--- config.mk ---
export PLATFORM = asap7
export DESIGN_NAME = ddr3_fill_reader
export DESIGN_NICKNAME = d
export VERILOG_FILES = /design/src/rtl/ddr3_fill_reader_pkg.sv /design/src/rtl/fill_rdr_out_reg.sv /design/src/rtl/ddr3_fill_reader.sv
export SDC_FILE = /design/constraint.sdc
export NUM_CORES = 1
export LEC_CHECK = 0
export BUFFER_PORTS_ARGS = -buffer_cell BUFx2_ASAP7_75t_R
export CAP_MARGIN = 10
export CORE_ASPECT_RATIO = 0.75
export CORE_UTILIZATION = 40
export CORNER = BC
export CTS_BUF_LIST = BUFx4_ASAP7_75t_R
export DETAILED_ROUTE_END_ITERATION = 16
export PLACE_DENSITY = 0.74
export SLEW_MARGIN = 20
export SYNTH_ARGS = -nofsm -noshare
export SYNTH_HDL_FRONTEND = slang
export SYNTH_SLANG_ARGS = --single-unit
--- constraint.sdc ---
# times in ps, capacitances in fF
create_clock -name clk -period 273 [get_ports clk]
set_input_delay 13.65 -clock clk [delete_from_list [all_inputs] [get_ports clk]]
set_output_delay 13.65 -clock clk [all_outputs]
set_load 5 [all_outputs]
--- src/rtl/ddr3_fill_reader_pkg.sv ---
// ddr3_fill_reader_pkg: header layout, FSM states and
// defaults shared by the fill reader and its output register.
package ddr3_fill_reader_pkg;

  localparam int DATA_W = 128;

  localparam int ADDR_LSB = 0;
  localparam int ADDR_W   = 23;
  localparam int CNT_LSB  = 23;
  localparam int TAG_LSB  = 120;

  localparam int CNT_W_DEF   = 20;
  localparam int TIMEOUT_DEF = 1024;

  localparam logic [7:0] HDR_TAG_DEF = 8'hF1;

  typedef enum logic [2:0] {
    S_IDLE,
    S_HDR,
    S_REQ,
    S_WAIT,
    S_OUT
  } state_t;

endpackage

--- src/rtl/fill_rdr_out_reg.sv ---
// fill_rdr_out_reg: single-entry valid/ready holding register.
// Word, valid and last stay put until the consumer takes them.
module fill_rdr_out_reg #(
  parameter int W = 128
) (
  input  logic         clk,
  input  logic         reset_n,
  input  logic         load,
  input  logic [W-1:0] load_dat,
  input  logic         load_last,
  input  logic         ready,
  output logic [W-1:0] dat,
  output logic         valid,
  output logic         last
);

  // load a new word, or drop valid once it is taken
  always_ff @(posedge clk) begin
    if (!reset_n) begin
      dat   <= '0;
      valid <= 1'b0;
      last  <= 1'b0;
    end else if (load) begin
      dat   <= load_dat;
      valid <= 1'b1;
      last  <= load_last;
    end else if (valid && ready) begin
      valid <= 1'b0;
      last  <= 1'b0;
    end
  end

endmodule

--- src/rtl/ddr3_fill_reader.sv ---
// ddr3_fill_reader: pops a fill header, fetches its bursts one
// at a time and streams header + bursts to the packetizer.
module ddr3_fill_reader
  import ddr3_fill_reader_pkg::*;
#(
  parameter logic [7:0] HDR_TAG = HDR_TAG_DEF,
  parameter int         TIMEOUT = TIMEOUT_DEF,
  parameter int         CNT_W   = CNT_W_DEF
) (
  input  logic              clk,
  input  logic              reset_n,
  input  logic              acq_enabled,
  input  logic              fill_header_fifo_empty,
  output logic              fill_header_fifo_rd_en,
  input  logic [DATA_W-1:0] fill_header_fifo_out,
  output logic [ADDR_W-1:0] ddr3_rd_burst_addr,
  output logic              ddr3_rd_one_burst,
  input  logic              ddr3_one_burst_rdy,
  input  logic [DATA_W-1:0] ddr3_one_burst_data,
  output logic [DATA_W-1:0] rd_fill_dat,
  output logic              rd_fill_valid,
  input  logic              rd_fill_ready,
  output logic              rd_fill_last,
  output logic              fill_rdr_busy,
  output logic              fill_rdr_err
);

  localparam int TMO_W = $clog2(TIMEOUT) + 1;

  state_t            state;
  logic [ADDR_W-1:0] addr;
  logic [CNT_W-1:0]  remain;
  logic [TMO_W-1:0]  tmo;
  logic [CNT_W-1:0]  hdr_cnt;
  logic              start;
  logic              got;
  logic              tmo_hit;
  logic              accept;
  logic              ld;
  logic              ld_last;
  logic [DATA_W-1:0] ld_dat;

  assign hdr_cnt = fill_header_fifo_out[CNT_LSB +: CNT_W];
  assign accept  = rd_fill_valid & rd_fill_ready;
  assign start   = (state == S_IDLE)
                 & ~fill_header_fifo_empty
                 & ~acq_enabled;
  assign got     = (state == S_WAIT) & ddr3_one_burst_rdy;
  assign tmo_hit = (state == S_WAIT) & ~ddr3_one_burst_rdy
                 & (tmo == TMO_W'(TIMEOUT - 1));
  assign ld      = start | got | tmo_hit;

  assign ddr3_rd_burst_addr = addr;
  assign fill_rdr_busy      = (state != S_IDLE);

  // pick the word to park in the output register; a timeout
  // parks an all-zero closing word
  always_comb begin
    ld_dat  = '0;
    ld_last = 1'b1;
    unique case (1'b1)
      start: begin
        ld_dat  = fill_header_fifo_out;
        ld_last = (hdr_cnt == '0);
      end
      got: begin
        ld_dat  = ddr3_one_burst_data;
        ld_last = (remain == CNT_W'(1));
      end
      default: ;
    endcase
  end

  // fill sequencing: header, then request/wait/emit per burst
  always_ff @(posedge clk) begin
    if (!reset_n) begin
      state                  <= S_IDLE;
      addr                   <= '0;
      remain                 <= '0;
      tmo                    <= '0;
      fill_header_fifo_rd_en <= 1'b0;
      ddr3_rd_one_burst      <= 1'b0;
      fill_rdr_err           <= 1'b0;
    end else begin
      fill_header_fifo_rd_en <= 1'b0;
      ddr3_rd_one_burst      <= 1'b0;
      if (ddr3_one_burst_rdy && state != S_WAIT)
        fill_rdr_err <= 1'b1;
      unique case (state)
        S_IDLE: if (start) begin
          state                  <= S_HDR;
          fill_header_fifo_rd_en <= 1'b1;
          addr   <= fill_header_fifo_out[ADDR_LSB +: ADDR_W];
          remain <= hdr_cnt;
          if (fill_header_fifo_out[TAG_LSB +: 8] != HDR_TAG)
            fill_rdr_err <= 1'b1;
        end
        S_HDR: if (accept) begin
          if (remain == '0) begin
            state <= S_IDLE;
          end else begin
            state             <= S_REQ;
            ddr3_rd_one_burst <= 1'b1;
          end
        end
        S_REQ: begin
          state <= S_WAIT;
          tmo   <= '0;
        end
        S_WAIT: begin
          if (got) begin
            state  <= S_OUT;
            addr   <= addr + ADDR_W'(1);
            remain <= remain - CNT_W'(1);
          end else if (tmo_hit) begin
            state        <= S_OUT;
            fill_rdr_err <= 1'b1;
          end else begin
            tmo <= tmo + TMO_W'(1);
          end
        end
        S_OUT: if (accept) begin
          if (rd_fill_last) begin
            state <= S_IDLE;
          end else begin
            state             <= S_REQ;
            ddr3_rd_one_burst <= 1'b1;
          end
        end
        default: state <= S_IDLE;
      endcase
    end
  end

  fill_rdr_out_reg #(
    .W (DATA_W)
  ) u_out (
    .clk       (clk),
    .reset_n   (reset_n),
    .load      (ld),
    .load_dat  (ld_dat),
    .load_last (ld_last),
    .ready     (rd_fill_ready),
    .dat       (rd_fill_dat),
    .valid     (rd_fill_valid),
    .last      (rd_fill_last)
  );

endmodule

# Yosys cells after proc, flatten, opt, wreduce, memory -nomap -nowiden
# Index checks and enable logic that the tools add are counted.
[op_classes]
div = 0
eq_ne = 15
muxes = 34
multipliers = 0
add_sub_neg = 3
magnitude_cmp = 0
n_shift = 0
reduce_logical = 13
bitwise = 11
[op_table]
columns = ["cell", "count"]
rows = [
  ["128-bit one-hot mux with 2 select lines", 1],
  ["23-bit 2-to-1 mux", 2],
  ["23-bit one-hot mux with 2 select lines", 1],
  ["20-bit logical NOT", 2],
  ["20-bit 2-to-1 mux", 2],
  ["20-bit one-hot mux with 2 select lines", 1],
  ["23-bit by 1-bit adder with 23-bit output, second input constant", 1],
  ["11-bit 2-to-1 mux", 2],
  ["11-bit one-hot mux with 2 select lines", 1],
  ["20-bit by 1-bit == test with 1-bit output, second input constant", 1],
  ["20-bit by 1-bit subtractor with 20-bit output, second input constant", 1],
  ["3-bit 2-to-1 mux", 5],
  ["3-bit one-hot mux with 5 select lines", 1],
  ["1-bit 2-to-1 mux", 13],
  ["2-bit inequality test, second input constant", 6],
  ["11-bit by 1-bit adder with 11-bit output, second input constant", 1],
  ["11-bit by 10-bit == test with 1-bit output, second input constant", 1],
  ["8-bit inequality test, second input constant", 1],
  ["1-bit AND", 6],
  ["3-bit by 2-bit == test with 1-bit output, second input constant", 2],
  ["1-bit one-hot mux with 2 select lines", 3],
  ["3-bit AND reduction", 2],
  ["2-bit nonzero test", 3],
  ["2-bit 2-to-1 mux", 2],
  ["11 further kinds", 15],
]
[word_totals]
mem_bits_ro = 0
in_bits = 262
memories = 0
mem_bits_rw = 0
elab_cells = 86
output_inout_bits = 157
regBits = 190
latch_bits = 0

# Depth between registers and ports, before layout
# Gate-level depths: netlist of the first run.
[logic_depth]
depth_word = 6
mapped_depth = 9
ltp_nobuf = 5

# By module
# A second synthesis of the first run with hierarchy kept.
[unflattened]
cells_unflattened = 1367
area_unflattened_um2 = 158.120
[modules_own_cells]
columns = ["module", "cells_each", "area_each_um2", "seq_area_each_um2", "instances"]
rows = [
  ["fill_rdr_out_reg", 692, 80.846, 37.908, 1],
  ["ddr3_fill_reader", 675, 77.274, 17.496, 1],
]

# Worst setup path after synthesis of the first run
# OpenSTA, ideal clock, no wires.
[synth_timing]
path_kind = "register to register"
start = "reg tmo[5]"
end = "reg u_out.dat[100]"
stages_incl_launch_ff = 9
required_ps = 257.8
path_slack_ps = 43.4
period_less_slack_ps = 229.6
t_arrival_ps = 214.5
setup_time_ps = 15.2
n_path_buf = 3
path_cell_list = "DFFHQNx1 > OR3x1 > OR4x1 > AO22x2 > BUFx6f > BUFx12f > BUFx12f > NAND2x1 > OA211x2"
[synth_between]
elab_chain_len = 3
[synth_lines]
columns = ["element", "line_no", "text"]
rows = [
  ["start, declared", "ddr3_fill_reader.sv:33", "logic [TMO_W-1:0] tmo;"],
  ["start signal, assigned", "ddr3_fill_reader.sv:119", "tmo <= tmo + TMO_W'(1);"],
  ["11-bit by 10-bit == test with 1-bit output", "ddr3_fill_reader.sv:50", "& (tmo == TMO_W'(TIMEOUT - 1));"],
  ["1-bit AND", "ddr3_fill_reader.sv:50", ""],
  ["1-bit bitwise OR", "ddr3_fill_reader.sv:51", "assign ld = start | got | tmo_hit;"],
  ["end signal, assigned", "fill_rdr_out_reg.sv:24", "dat <= load_dat;"],
  ["end, declared", "fill_rdr_out_reg.sv:12", "output logic [W-1:0] dat,"],
]
# No other way between the ends.
# A chain may end at the register's enable or synchronous reset.

# Worst setup path in the final report of the first run
[layout_timing]
start = "reg state[2]"
end = "reg u_out.dat[116]"
[layout_between]
elab_chain_len = 5
elab_cells_between_ends = 10
classes_between = "eq/ne (1); mux (1); bitwise (7); reduce/logical (1)"
[layout_lines]
columns = ["element", "line_no", "text"]
rows = [
  ["start, declared", "ddr3_fill_reader.sv:30", "state_t state;"],
  ["start signal, assigned", "ddr3_fill_reader.sv:77", "state <= S_IDLE;"],
  ["start signal, assigned", "ddr3_fill_reader.sv:91", "state <= S_HDR;"],
  ["start signal, assigned", "ddr3_fill_reader.sv:100", "state <= S_IDLE;"],
  ["3-bit logical NOT", "ddr3_fill_reader.sv:45", "assign start = (state == S_IDLE)"],
  ["1-bit AND", "ddr3_fill_reader.sv:46", "& ~fill_header_fifo_empty"],
  ["1-bit AND", "ddr3_fill_reader.sv:47", "& ~acq_enabled;"],
  ["1-bit bitwise OR (2 in a row)", "ddr3_fill_reader.sv:51", ""],
]
# Several ways; a longest one is shown, not always the timed one.

==> reports/results.tsv, run 1 <==
stage	metric	value	unit
outcome	outcome	finished, violations left	
outcome	violated checks	slew limit, setup timing	
floorplanning	# rows	62	
synth	Avg Cell Area, Syn	0.1233	um2
clocking	Worst-Skew Late Latency	63	ps
floorplanning	Initial Util	40.40	%
power_and_ir_drop	Leak	140.3	nW
clocking	CTS tree	done	
clocking	CTS Buf Count	17	
floorplanning	die footprint	462.5	um2
timing	final setup skew	5.529	ps
global_routing	vias in the first global route	14180	
timing	relative slew slack	-24.30	%
route	M3 wire length	2493	um
floorplanning	Die X	24.50	um
worst_setup_path	Worst setup EP type	register	
clocking	setup repair bufs after CTS	0	
synth	ranking of synthesized cells by area	DFFHQNx1 (36%), OA211x2 (11%), AO32x1 (11%), NAND2x1 (8.4%), INVx1 (5.4%)	
timing	fmax	3611	MHz
synth	Synth Flop Type	DFFHQNx1	
place	Routability Congestion	0.6626	
global_routing	pin count of the biggest net entering global routing	134	
synth	register area share after synthesis	36.47	%
route	vias	16720	
clocking	CTS sink cnt	190	
synth	Synth Warn #	1	
timing	final-report setup violation count	3	
global_routing	all-layer global routing usage	12.17	%
clocking	CTS root buf	BUFx4	
global_routing	first-pass GRT wire length	7268	um
timing	Final Critical Period	276.9	ps
power_and_ir_drop	Max VDD drop	5.838	mV
clocking	hold buffer count at cts	348	
hold_path	Min-Delay Path Class	in2reg	
route	wire length on M4	819	um
timing	Final Max Slew Viols	60	
finish	Area Growth Syn to Fin	46.18	%
route	Post-DRT Antenna Nets	0	
finish	Design Area, Final	222.1	um2
power_and_ir_drop	PD cells	13360	mW/mm2
synth	Yosys top cell area share	36.47	%
finish	commonest cells after routing, fill and taps aside	BUFx2 (963), DFFHQNx1 (190), INVx1 (186), NAND2x1 (146), OA211x2 (146)	
clocking	Max Root-Sink Buffers	2	
route	Via density	7.374	
route	drt initial violations	520	
timing	Worst Max-Slew Pin Slew	397.8	ps
synth	synthesized instance count	1232	
synth	FF+latch count, synth	190	
finish	# diodes	0	
floorplanning	die height	18.88	um
finish	share of layout cells above drive strength 1	59.70	%
timing	total negative setup slack	-5.907	ps
flow_run	maxcap violations	0	
finish	fin nets	2395	
synth	Synth Net Count	1494	
place	Area after DPL	179.3	um2
timing	final hold violation count	0	
power_and_ir_drop	Power Total	2.966	mW
worst_setup_path	startpoint types	register	
timing	period utilization	101.4	%
clocking	H-tree depth	4	
finish	commonest non-fill, non-tap cell in the layout	BUFx2	
place	PortBufs	418	
floorplanning	core area	376.0	um2
synth	synth unique cells	37	
worst_setup_path	CP Class	reg2reg	
synth	Synth async-reset ratio	0	%
clocking	clock slew at reported path FFs	23	ps
worst_setup_path	Required @ worst endpoint	325	ps
synth	cell area after synthesis	151.9	um2
route	wirelength, routed	5271	um
worst_setup_path	Max FO, Critical Path	62	
route	DR pass1 iterations	4	
finish	Core Util, Final	59.05	%
global_routing	total gr overflow	0	
synth	cell taking the most area after synthesis	DFFHQNx1	
clocking	CTS resizes	0	
timing	worst setup margin	-3.916	ps
place	Detailed Place HPWL	3187	um
worst_setup_path	Arr. time, crit path	329	ps
worst_setup_path	r2r setup slk	-4	ps
floorplanning	Top Ports	419	
route	Wirelength per Cell	2.324	um
route	DRC violations left	0	
route	M2 Wirelength	1627	um
[cells by family (layout without fill, tap and decap cells)]
| group | Yosys count | in the layout | synth area share [%] |
|---|---|---|---|
| buf+inv | 308 | 1220 | 12.77 |
| simple gates | 299 | 299 | 18.02 |
| compound gates | 434 | 434 | 32.63 |
| flops | 190 | 190 | 36.47 |
| xor+xnor | 1 | 1 | 0.1056 |
[final cells by class]
cell class | count | area [um2]
clock buffers | 18 | 1.837
clock inverters | 12 | 1.123
fillers | 1601 | 154.0
inverters | 186 | 8.136
multi-input cells | 734 | 77.22
flip-flops and latches | 190 | 55.40
well taps | 124 | 3.616
repair buffers | 1004 | 74.72
[final timing paths]
| kind | start | endpoint | depth (start not counted) |
|---|---|---|---|
| setup / recovery | state[2]$_SDFFE_PN0P_ | u_out.dat[116]$_SDFFE_PN0P_ | 8 |
| hold / removal | fill_header_fifo_out[32] | remain[9]$_SDFFE_PN0P_ | 5 |
| setup reg to reg | state[2]$_SDFFE_PN0P_ | u_out.dat[116]$_SDFFE_PN0P_ | 8 |
| hold reg to reg | tmo[10]$_SDFFE_PN0P_ | tmo[10]$_SDFFE_PN0P_ | 1 |
[synthesized netlist by cell type, types with 10 or more instances]
cell type,instances
DFFHQNx1,190
INVx1,186
NAND2x1,146
OA211x2,146
AO32x1,142
BUFx2,101
OA21x2,52
AO21x1,42
AND2x2,32
AND3x1,25
AND4x1,24
AOI21x1,19
NOR2x1,16
OR3x1,14
OR4x1,13
BUFx12f,11
OAI21x1,10
[power breakdown]
group	leakage, nW	internal (mW)	switching [mW]	total (mW)
Clock	2.00	0.181	0.384	0.565
Combinational	107	0.563	0.559	1.12
Sequential	31.0	1.19	0.0848	1.28
Total	140	1.94	1.03	2.97
[through the flow]
step | cells | setup WS [ps] | hold WS [ps]
6_report | 2268 | -3.916 | 4.249
5_1_grt | 2268 | -4.019 | 0.3128
2_1_floorplan | 1232 | 43.36 | 22.80
4_1_cts | 2070 | 11.63 | -18.50
3_3_place_gp | 1692 | 24.52 | 33.92
3_5_place_dp | 1692 | 21.51 | 34.26
[state kept, by name (all words and copies together), names as in the netlist]
signal and cells:
ddr3_rd_burst_addr 23, ddr3_rd_one_burst 1, fill_header_fifo_rd_en 1, fill_rdr_err 1, remain 20, state 3
tmo 11, u_out.dat 128, u_out.last 1, u_out.valid 1
[layer usage]
metal | vias up | global-route usage [%] | part of all wire (%)
M7 | - | 0.2413 | 0.28
M6 | 4 | 0 | 0.057
M5 | 8 | 4.622 | 5.9
M4 | 288 | 5.019 | 16
M3 | 1635 | 23.34 | 47
M2 | 8527 | 26.63 | 31
M1 | 6262 | - | -
[critical path: stages (launching register included)]
cell      delay (ps)
DFFHQNx1          62
AND3x1            29
BUFx3             19
AND2x2            20
BUFx6f            20
AO32x1            35
BUFx2             17
OA211x2           19
BUFx2             14
Power figures use the tool's default switching activity.
==> inputs of run 2 (changes only) <==
- CELL_PAD_IN_SITES_DETAIL_PLACEMENT: not set -> 0
- CELL_PAD_IN_SITES_GLOBAL_PLACEMENT: not set -> 1
- PLACE_DENSITY: 0.74 -> 0.91
==> reports/results.tsv, run 2 (synthesis gave the netlist of run 1 again) <==
stage	metric	value	unit
outcome	outcome	finished, violations left	
outcome	violated checks	slew limit	
global_routing	M4 usage in global routing	5.537	%
clocking	H-tree depth	4	
route	M2 Wirelength	1655	um
worst_setup_path	slowest CP cell	DFFHQNx1	
timing	Worst Max-Slew Pin Slew	470.7	ps
floorplanning	Top Ports	419	
floorplanning	die footprint	462.5	um2
place	pre-CTS WS	24.28	ps
finish	share of layout cells above drive strength 1	59.83	%
global_routing	all-layer global routing usage	11.92	%
place	Area after DPL	179.2	um2
clocking	CTS root buf	BUFx4	
timing	worst setup margin	6.767	ps
worst_setup_path	crit-path cells	OR4x1, OR4x1, AO22x2, BUFx6f, BUFx6f, NAND2x1, OA211x2, BUFx2	
finish	fin nets	2395	
floorplanning	# rows	62	
worst_setup_path	CP Class	reg2reg	
worst_setup_path	Worst path top cell family by delay	simple AND/OR/NAND/NOR gates	
clocking	CTS Buf Count	17	
finish	commonest non-fill, non-tap cell in the layout	BUFx2	
power_and_ir_drop	Leak	141.0	nW
timing	Final Max Slew Viols	89	
timing	period utilization	97.52	%
finish	multi-input combinational cell area	77.23	um2
worst_setup_path	CP peak stage delay	49	ps
global_routing	gr busiest metal	M2	
worst_setup_path	worst r2r path cells	8	
worst_setup_path	Arr. time, crit path	318	ps
clocking	CTS tree	done	
finish	# diodes	0	
finish	commonest cells after routing, fill and taps aside	BUFx2 (958), DFFHQNx1 (189), INVx1 (186), NAND2x1 (146), OA211x2 (146)	
worst_setup_path	number of cells on the critical path	8	
place	PortBufs	418	
global_routing	M3 usage	21.64	%
finish	sequential cell area	55.42	um2
hold_path	Worst Hold Depth	6	
timing	fmax	3756	MHz
worst_setup_path	Worst setup EP type	register	
place	Routability Congestion	0.6396	
global_routing	vias in the first global route	14130	
finish	Finished Layout Cells	2270	
route	M3 wire length	2341	um
route	DRC violations left	0	
power_and_ir_drop	Max VDD drop	5.986	mV
power_and_ir_drop	PD cells	13560	mW/mm2
global_routing	total gr overflow	0	
global_routing	pin count of the biggest net entering global routing	115	
route	drt initial violations	446	
finish	Design Area, Final	222.5	um2
worst_setup_path	Max FO, Critical Path	33	
hold_path	Min-Delay Path Class	in2reg	
clocking	CTS sink cnt	190	
route	wirelength, routed	5135	um
route	vias	16710	
finish	most flop-heavy register	u_out.dat	
worst_setup_path	Required @ worst endpoint	325	ps
route	Wirelength per Cell	2.262	um
clocking	Max Root-Sink Buffers	2	
finish	Largest register FFs	128	
finish	fillcell total	1646	
place	Detailed Place HPWL	3199	um
global_routing	M2 GRT Util	26.95	%
route	Via density	7.361	
flow_run	maxcap violations	0	
timing	relative slew slack	-47.08	%
route	DR pass1 iterations	4	
worst_setup_path	startpoint types	register	
timing	Final Critical Period	266.2	ps
timing	final setup skew	6.070	ps
clocking	Worst-Skew Late Latency	62	ps
timing	final-report setup violation count	0	
route	Post-DRT Antenna Nets	0	
clocking	clock slew at reported path FFs	25	ps
global_routing	first-pass GRT wire length	7171	um
worst_setup_path	critical path buffer and inverter count	3	
floorplanning	Initial Util	40.40	%
finish	Area Growth Syn to Fin	46.46	%
place	DP Cell Count	1693	
floorplanning	core area	376.0	um2
floorplanning	Die X	24.50	um
timing	final hold violation count	0	
route	wire length on M4	838	um
floorplanning	die height	18.88	um
[run 2: area by class of cell]
cell class | count | share of cell area (%)
clock inverter | 14 | 0.7077
sequential | 190 | 24.91
tap | 124 | 1.625
timing repair buffer | 1004 | 33.56
inverter | 186 | 3.657
multi-input combinational | 734 | 34.71
clock buffer | 18 | 0.8257
[run 2: path summary, 6_finish.rpt]
kind                                                from                          to  slack [ps]
worst min register to register      tmo[10]$_SDFFE_PN0P_        tmo[10]$_SDFFE_PN0P_          35
worst max-delay path                 tmo[2]$_SDFFE_PN0P_  u_out.dat[71]$_SDFFE_PN0P_           7
worst max register to register       tmo[2]$_SDFFE_PN0P_  u_out.dat[71]$_SDFFE_PN0P_           7
worst min-delay path            fill_header_fifo_out[28]      remain[5]$_SDFFE_PN0P_           6
[run 2: layer usage]
metal	up-vias	part of all wire (%)
M5	6	5.8
M4	306	16
M2	8491	32
M6	2	0.019
M7	-	0.058
M1	6264	-
M3	1640	46
[run 2: report_power, final]
group / total, mW / leakage (nW) / switching [mW] / internal (mW)
sequential: 1.28 / 31.0 / 0.0830 / 1.19
clock: 0.621 / 2.44 / 0.423 / 0.198
combinational: 1.12 / 108 / 0.556 / 0.563
[run 2: worst reg2reg max path: stages (launching register included)]
cell and delay [ps]:
DFFHQNx1 49, OR4x1 36, OR4x1 39, AO22x2 30, BUFx6f 19, BUFx6f 30
NAND2x1 21, OA211x2 21, BUFx2 14
[run 2: what timing repair did]
item | 4_1_cts | 5_1_grt
setup endpoints to repair | 0 | 27
gates resized for setup | 0 | 2
hold buffers | 346 | 195
setup buffers | 0 | 4
hold endpoints to repair | 181 | 67
[run 2: stage by stage]
stage               total power [mW]  hold WS [ps]  utilization [%]  TNS, ps
floorplan                      1.991         22.80                -        0
finish                         3.017         5.818            59.17        0
CTS                            2.923        -17.48            55.27        0
global placement               2.197         33.92            47.65        0
global route                   3.093        0.9600            59.17  -0.2589
detailed placement             2.204         34.65            47.65        0
==> inputs of run 3 (changes only) <==
- SYNTH_HIERARCHICAL: not set -> 1
- SYNTH_MINIMUM_KEEP_SIZE: not set -> 0
==> reports/results.tsv, run 3 <==
stage	metric	value	unit
outcome	outcome	finished, violations left	
outcome	violated checks	setup timing	
route	M3 wire length	2130	um
finish	Largest register FFs	128	
route	Via density	7.337	
finish	most flop-heavy register	u_out/dat	
synth	post-synthesis compound-gate area fraction	30.95	%
floorplanning	die footprint	479.6	um2
power_and_ir_drop	Leak	137.6	nW
route	wirelength, routed	4826	um
place	Area after DPL	186.0	um2
synth	Synth Flop Type	DFFHQNx1	
synth	cell taking the most area after synthesis	DFFHQNx1	
worst_setup_path	slowest CP cell	AO32x1	
synth	Yosys top cell area share	35.04	%
worst_setup_path	Worst setup EP type	register	
global_routing	vias in the first global route	14090	
clocking	CTS root buf	BUFx4	
finish	fin nets	2273	
clocking	H-tree depth	4	
floorplanning	Initial Util	40.60	%
place	Detailed Place HPWL	3380	um
worst_setup_path	critical path buffer and inverter count	3	
worst_setup_path	Max FO, Critical Path	89	
clocking	CTS tree	done	
floorplanning	# rows	63	
global_routing	first-pass GRT wire length	7232	um
worst_setup_path	startpoint types	register	
synth	Synth Warn #	33	
floorplanning	Die X	24.96	um
timing	Final Max Slew Viols	0	
finish	Design Area, Final	210.8	um2
worst_setup_path	Arr. time, crit path	346	ps
timing	fmax	3485	MHz
worst_setup_path	worst r2r path cells	8	
route	wire length on M4	751	um
route	drt initial violations	533	
power_and_ir_drop	internal power	2.588	mW
timing	final-report setup violation count	26	
synth	largest family of logic cells by synthesized area	compound AO/OA/AOI/OAI gates	
global_routing	pin count of the biggest net entering global routing	92	
place	Routability Congestion	0.5915	
worst_setup_path	r2r setup slk	-14	ps
power_and_ir_drop	Sw Pwr	1.670	mW
power_and_ir_drop	Clock power frac	14.2	%
power_and_ir_drop	Max VDD drop	9.173	mV
synth	Synth Net Count	1629	
floorplanning	core area	389.5	um2
power_and_ir_drop	switching share of power	39.22	%
timing	Final Critical Period	287.0	ps
hold_path	Worst Hold Depth	4	
timing	final hold violation count	0	
hold_path	Min-Delay Path Class	in2reg	
synth	cell area after synthesis	158.1	um2
worst_setup_path	CP peak stage delay	55	ps
timing	final setup skew	4.751	ps
route	M2 Wirelength	1691	um
synth	Simple-Gate Fraction of Synth Area	18.23	%
synth	ranking of synthesized cells by area	DFFHQNx1 (35%), AO32x1 (11%), OA211x2 (11%), INVx1 (8.5%), NAND2x1 (8.1%)	
clocking	CTS sink cnt	190	
route	DRC violations left	0	
synth	register area share after synthesis	35.04	%
route	Wirelength per Cell	2.245	um
floorplanning	die height	19.22	um
synth	synth unique cells	41	
power_and_ir_drop	Seq pwr share	34.9	%
route	Post-DRT Antenna Nets	0	
flow_run	maxcap violations	0	
synth	synthesized instance count	1367	
finish	# diodes	0	
finish	commonest non-fill, non-tap cell in the layout	BUFx2	
place	PortBufs	418	
global_routing	total gr overflow	0	
synth	Synth async-reset ratio	0	%
timing	period utilization	105.1	%
clocking	Max Root-Sink Buffers	2	
global_routing	all-layer global routing usage	11.68	%
finish	Area Growth Syn to Fin	33.29	%
route	vias	15780	
power_and_ir_drop	Comb pwr share	50.9	%
clocking	CTS Buf Count	17	
timing	relative slew slack	8.886	%
worst_setup_path	Required @ worst endpoint	333	ps
power_and_ir_drop	PD cells	20200	mW/mm2
power_and_ir_drop	Power Total	4.257	mW
floorplanning	Top Ports	419	
synth	Avg Cell Area, Syn	0.1157	um2
synth	FF+latch count, synth	190	
synth	XOR/XNOR share of the synthesized area	0.1107	%
worst_setup_path	number of cells on the critical path	8	
clocking	clock slew at reported path FFs	27	ps
finish	commonest cells after routing, fill and taps aside	BUFx2 (695), INVx1 (308), DFFHQNx1 (187), NAND2x1 (147)	
synth	adder-cell area share of the yosys netlist	0	%
timing	RSZ-0062 raised after global routing	yes	
synth	top-count cell post-synth	INVx1	
finish	share of layout cells above drive strength 1	50.89	%
route	DR pass1 iterations	4	
clocking	Worst-Skew Late Latency	60	ps
timing	worst setup margin	-13.96	ps
worst_setup_path	crit-path cells	AND3x4, AND2x2, BUFx10, AO32x1, BUFx2, INVx1, NAND2x1, OA211x2	
worst_setup_path	Worst path top cell family by delay	compound AO/OA/AOI/OAI gates	
timing	Worst Max-Slew Pin Slew	291.6	ps
worst_setup_path	CP Class	reg2reg	
synth	most instantiated cells after synthesis	INVx1 (308), DFFHQNx1 (190), NAND2x1 (147), AO32x1 (145), OA211x2 (145)	
[run 3: cell count changes in the layout (fill, tap and decap cells not counted), moves of 5 or more]
| cell | change |
|---|---|
| OAI21x1 | +7 |
| AOI21x1 | -11 |
| NOR2x1 | +5 |
| AND4x1 | -8 |
| AND3x1 | +11 |
| BUFx2 | -263 |
| OR3x1 | +10 |
| INVx1 | +122 |
[run 3: what timing repair did]
item,CTS,global route
setup buffers,0,9
hold endpoints to repair,166,11
resized for setup,0,6
hold buffers,267,11
setup endpoints to repair,0,69
[run 3: cell type report]
cell class	count	area [um2]
Sequential cell	190	55.45
Tap cell	126	3.674
Timing Repair Buffer	746	56.26
Clock inverter	12	1.516
Multi-Input combinational cell	745	78.13
Fill cell	1898	178.7
Clock buffer	20	2.041
Inverter	311	13.68
[run 3: metal layers]
layer	vias to the layer above	GRT usage, %	part of all wire, %
M6	0	0	0
M7	-	0	0
M4	291	4.895	16
M5	0	3.510	5.2
M1	6028	-	-
M3	1448	21.71	44
M2	8008	27.24	35
[run 3: worst paths after layout]
path                                    endpoint                      from
max reg2reg           u_out/dat[99]$_SDFFE_PN0P_     state[2]$_SDFFE_PN0P_
max                   u_out/dat[99]$_SDFFE_PN0P_     state[2]$_SDFFE_PN0P_
min          ddr3_rd_burst_addr[20]$_SDFFE_PN0P_  fill_header_fifo_out[20]
min reg2reg                 tmo[10]$_SDFFE_PN0P_      tmo[10]$_SDFFE_PN0P_
[run 3: worst reg2reg max path: cells and delay by family (launching register included)]
kind                   cells  stage delay, ps
buffers and inverters      3              43
flip-flops                 1              50
AO/OA/AOI/OAI              2             143
AND/OR/NAND/NOR            3              51
[run 3: metrics by stage]
| stage | utilization, % | setup slack (ps) | std cells | hold WS [ps] | setup TNS, ps |
|---|---|---|---|---|---|
| floorplan | - | 5.025 | 1367 | 21.49 | 0 |
| global placement | 47.76 | 13.81 | 1831 | 40.45 | 0 |
| detailed placement | 47.76 | 9.868 | 1831 | 40.79 | 0 |
| CTS | 53.67 | 9.179 | 2130 | 0.1167 | 0 |
| global route | 54.11 | -6.881 | 2150 | 0.02282 | -50.83 |
| finish | 54.11 | -13.96 | 2150 | 3.304 | -197.5 |
[run 3: power by group through the flow]
stage	Combinational, mW	Sequential, mW	Clock, mW
2_1_floorplan	1.62	1.51	0
4_1_cts	2.09	1.49	0.610
3_5_place_dp	1.96	1.54	0
6_report	2.17	1.48	0.605
5_1_grt	2.24	1.49	0.640
3_3_place_gp	1.95	1.54	0
[run 3: kinds of logic after synthesis]
group,Yosys count
simple gates,316
compound gates,428
xor+xnor,1
flops,190
buf+inv,432
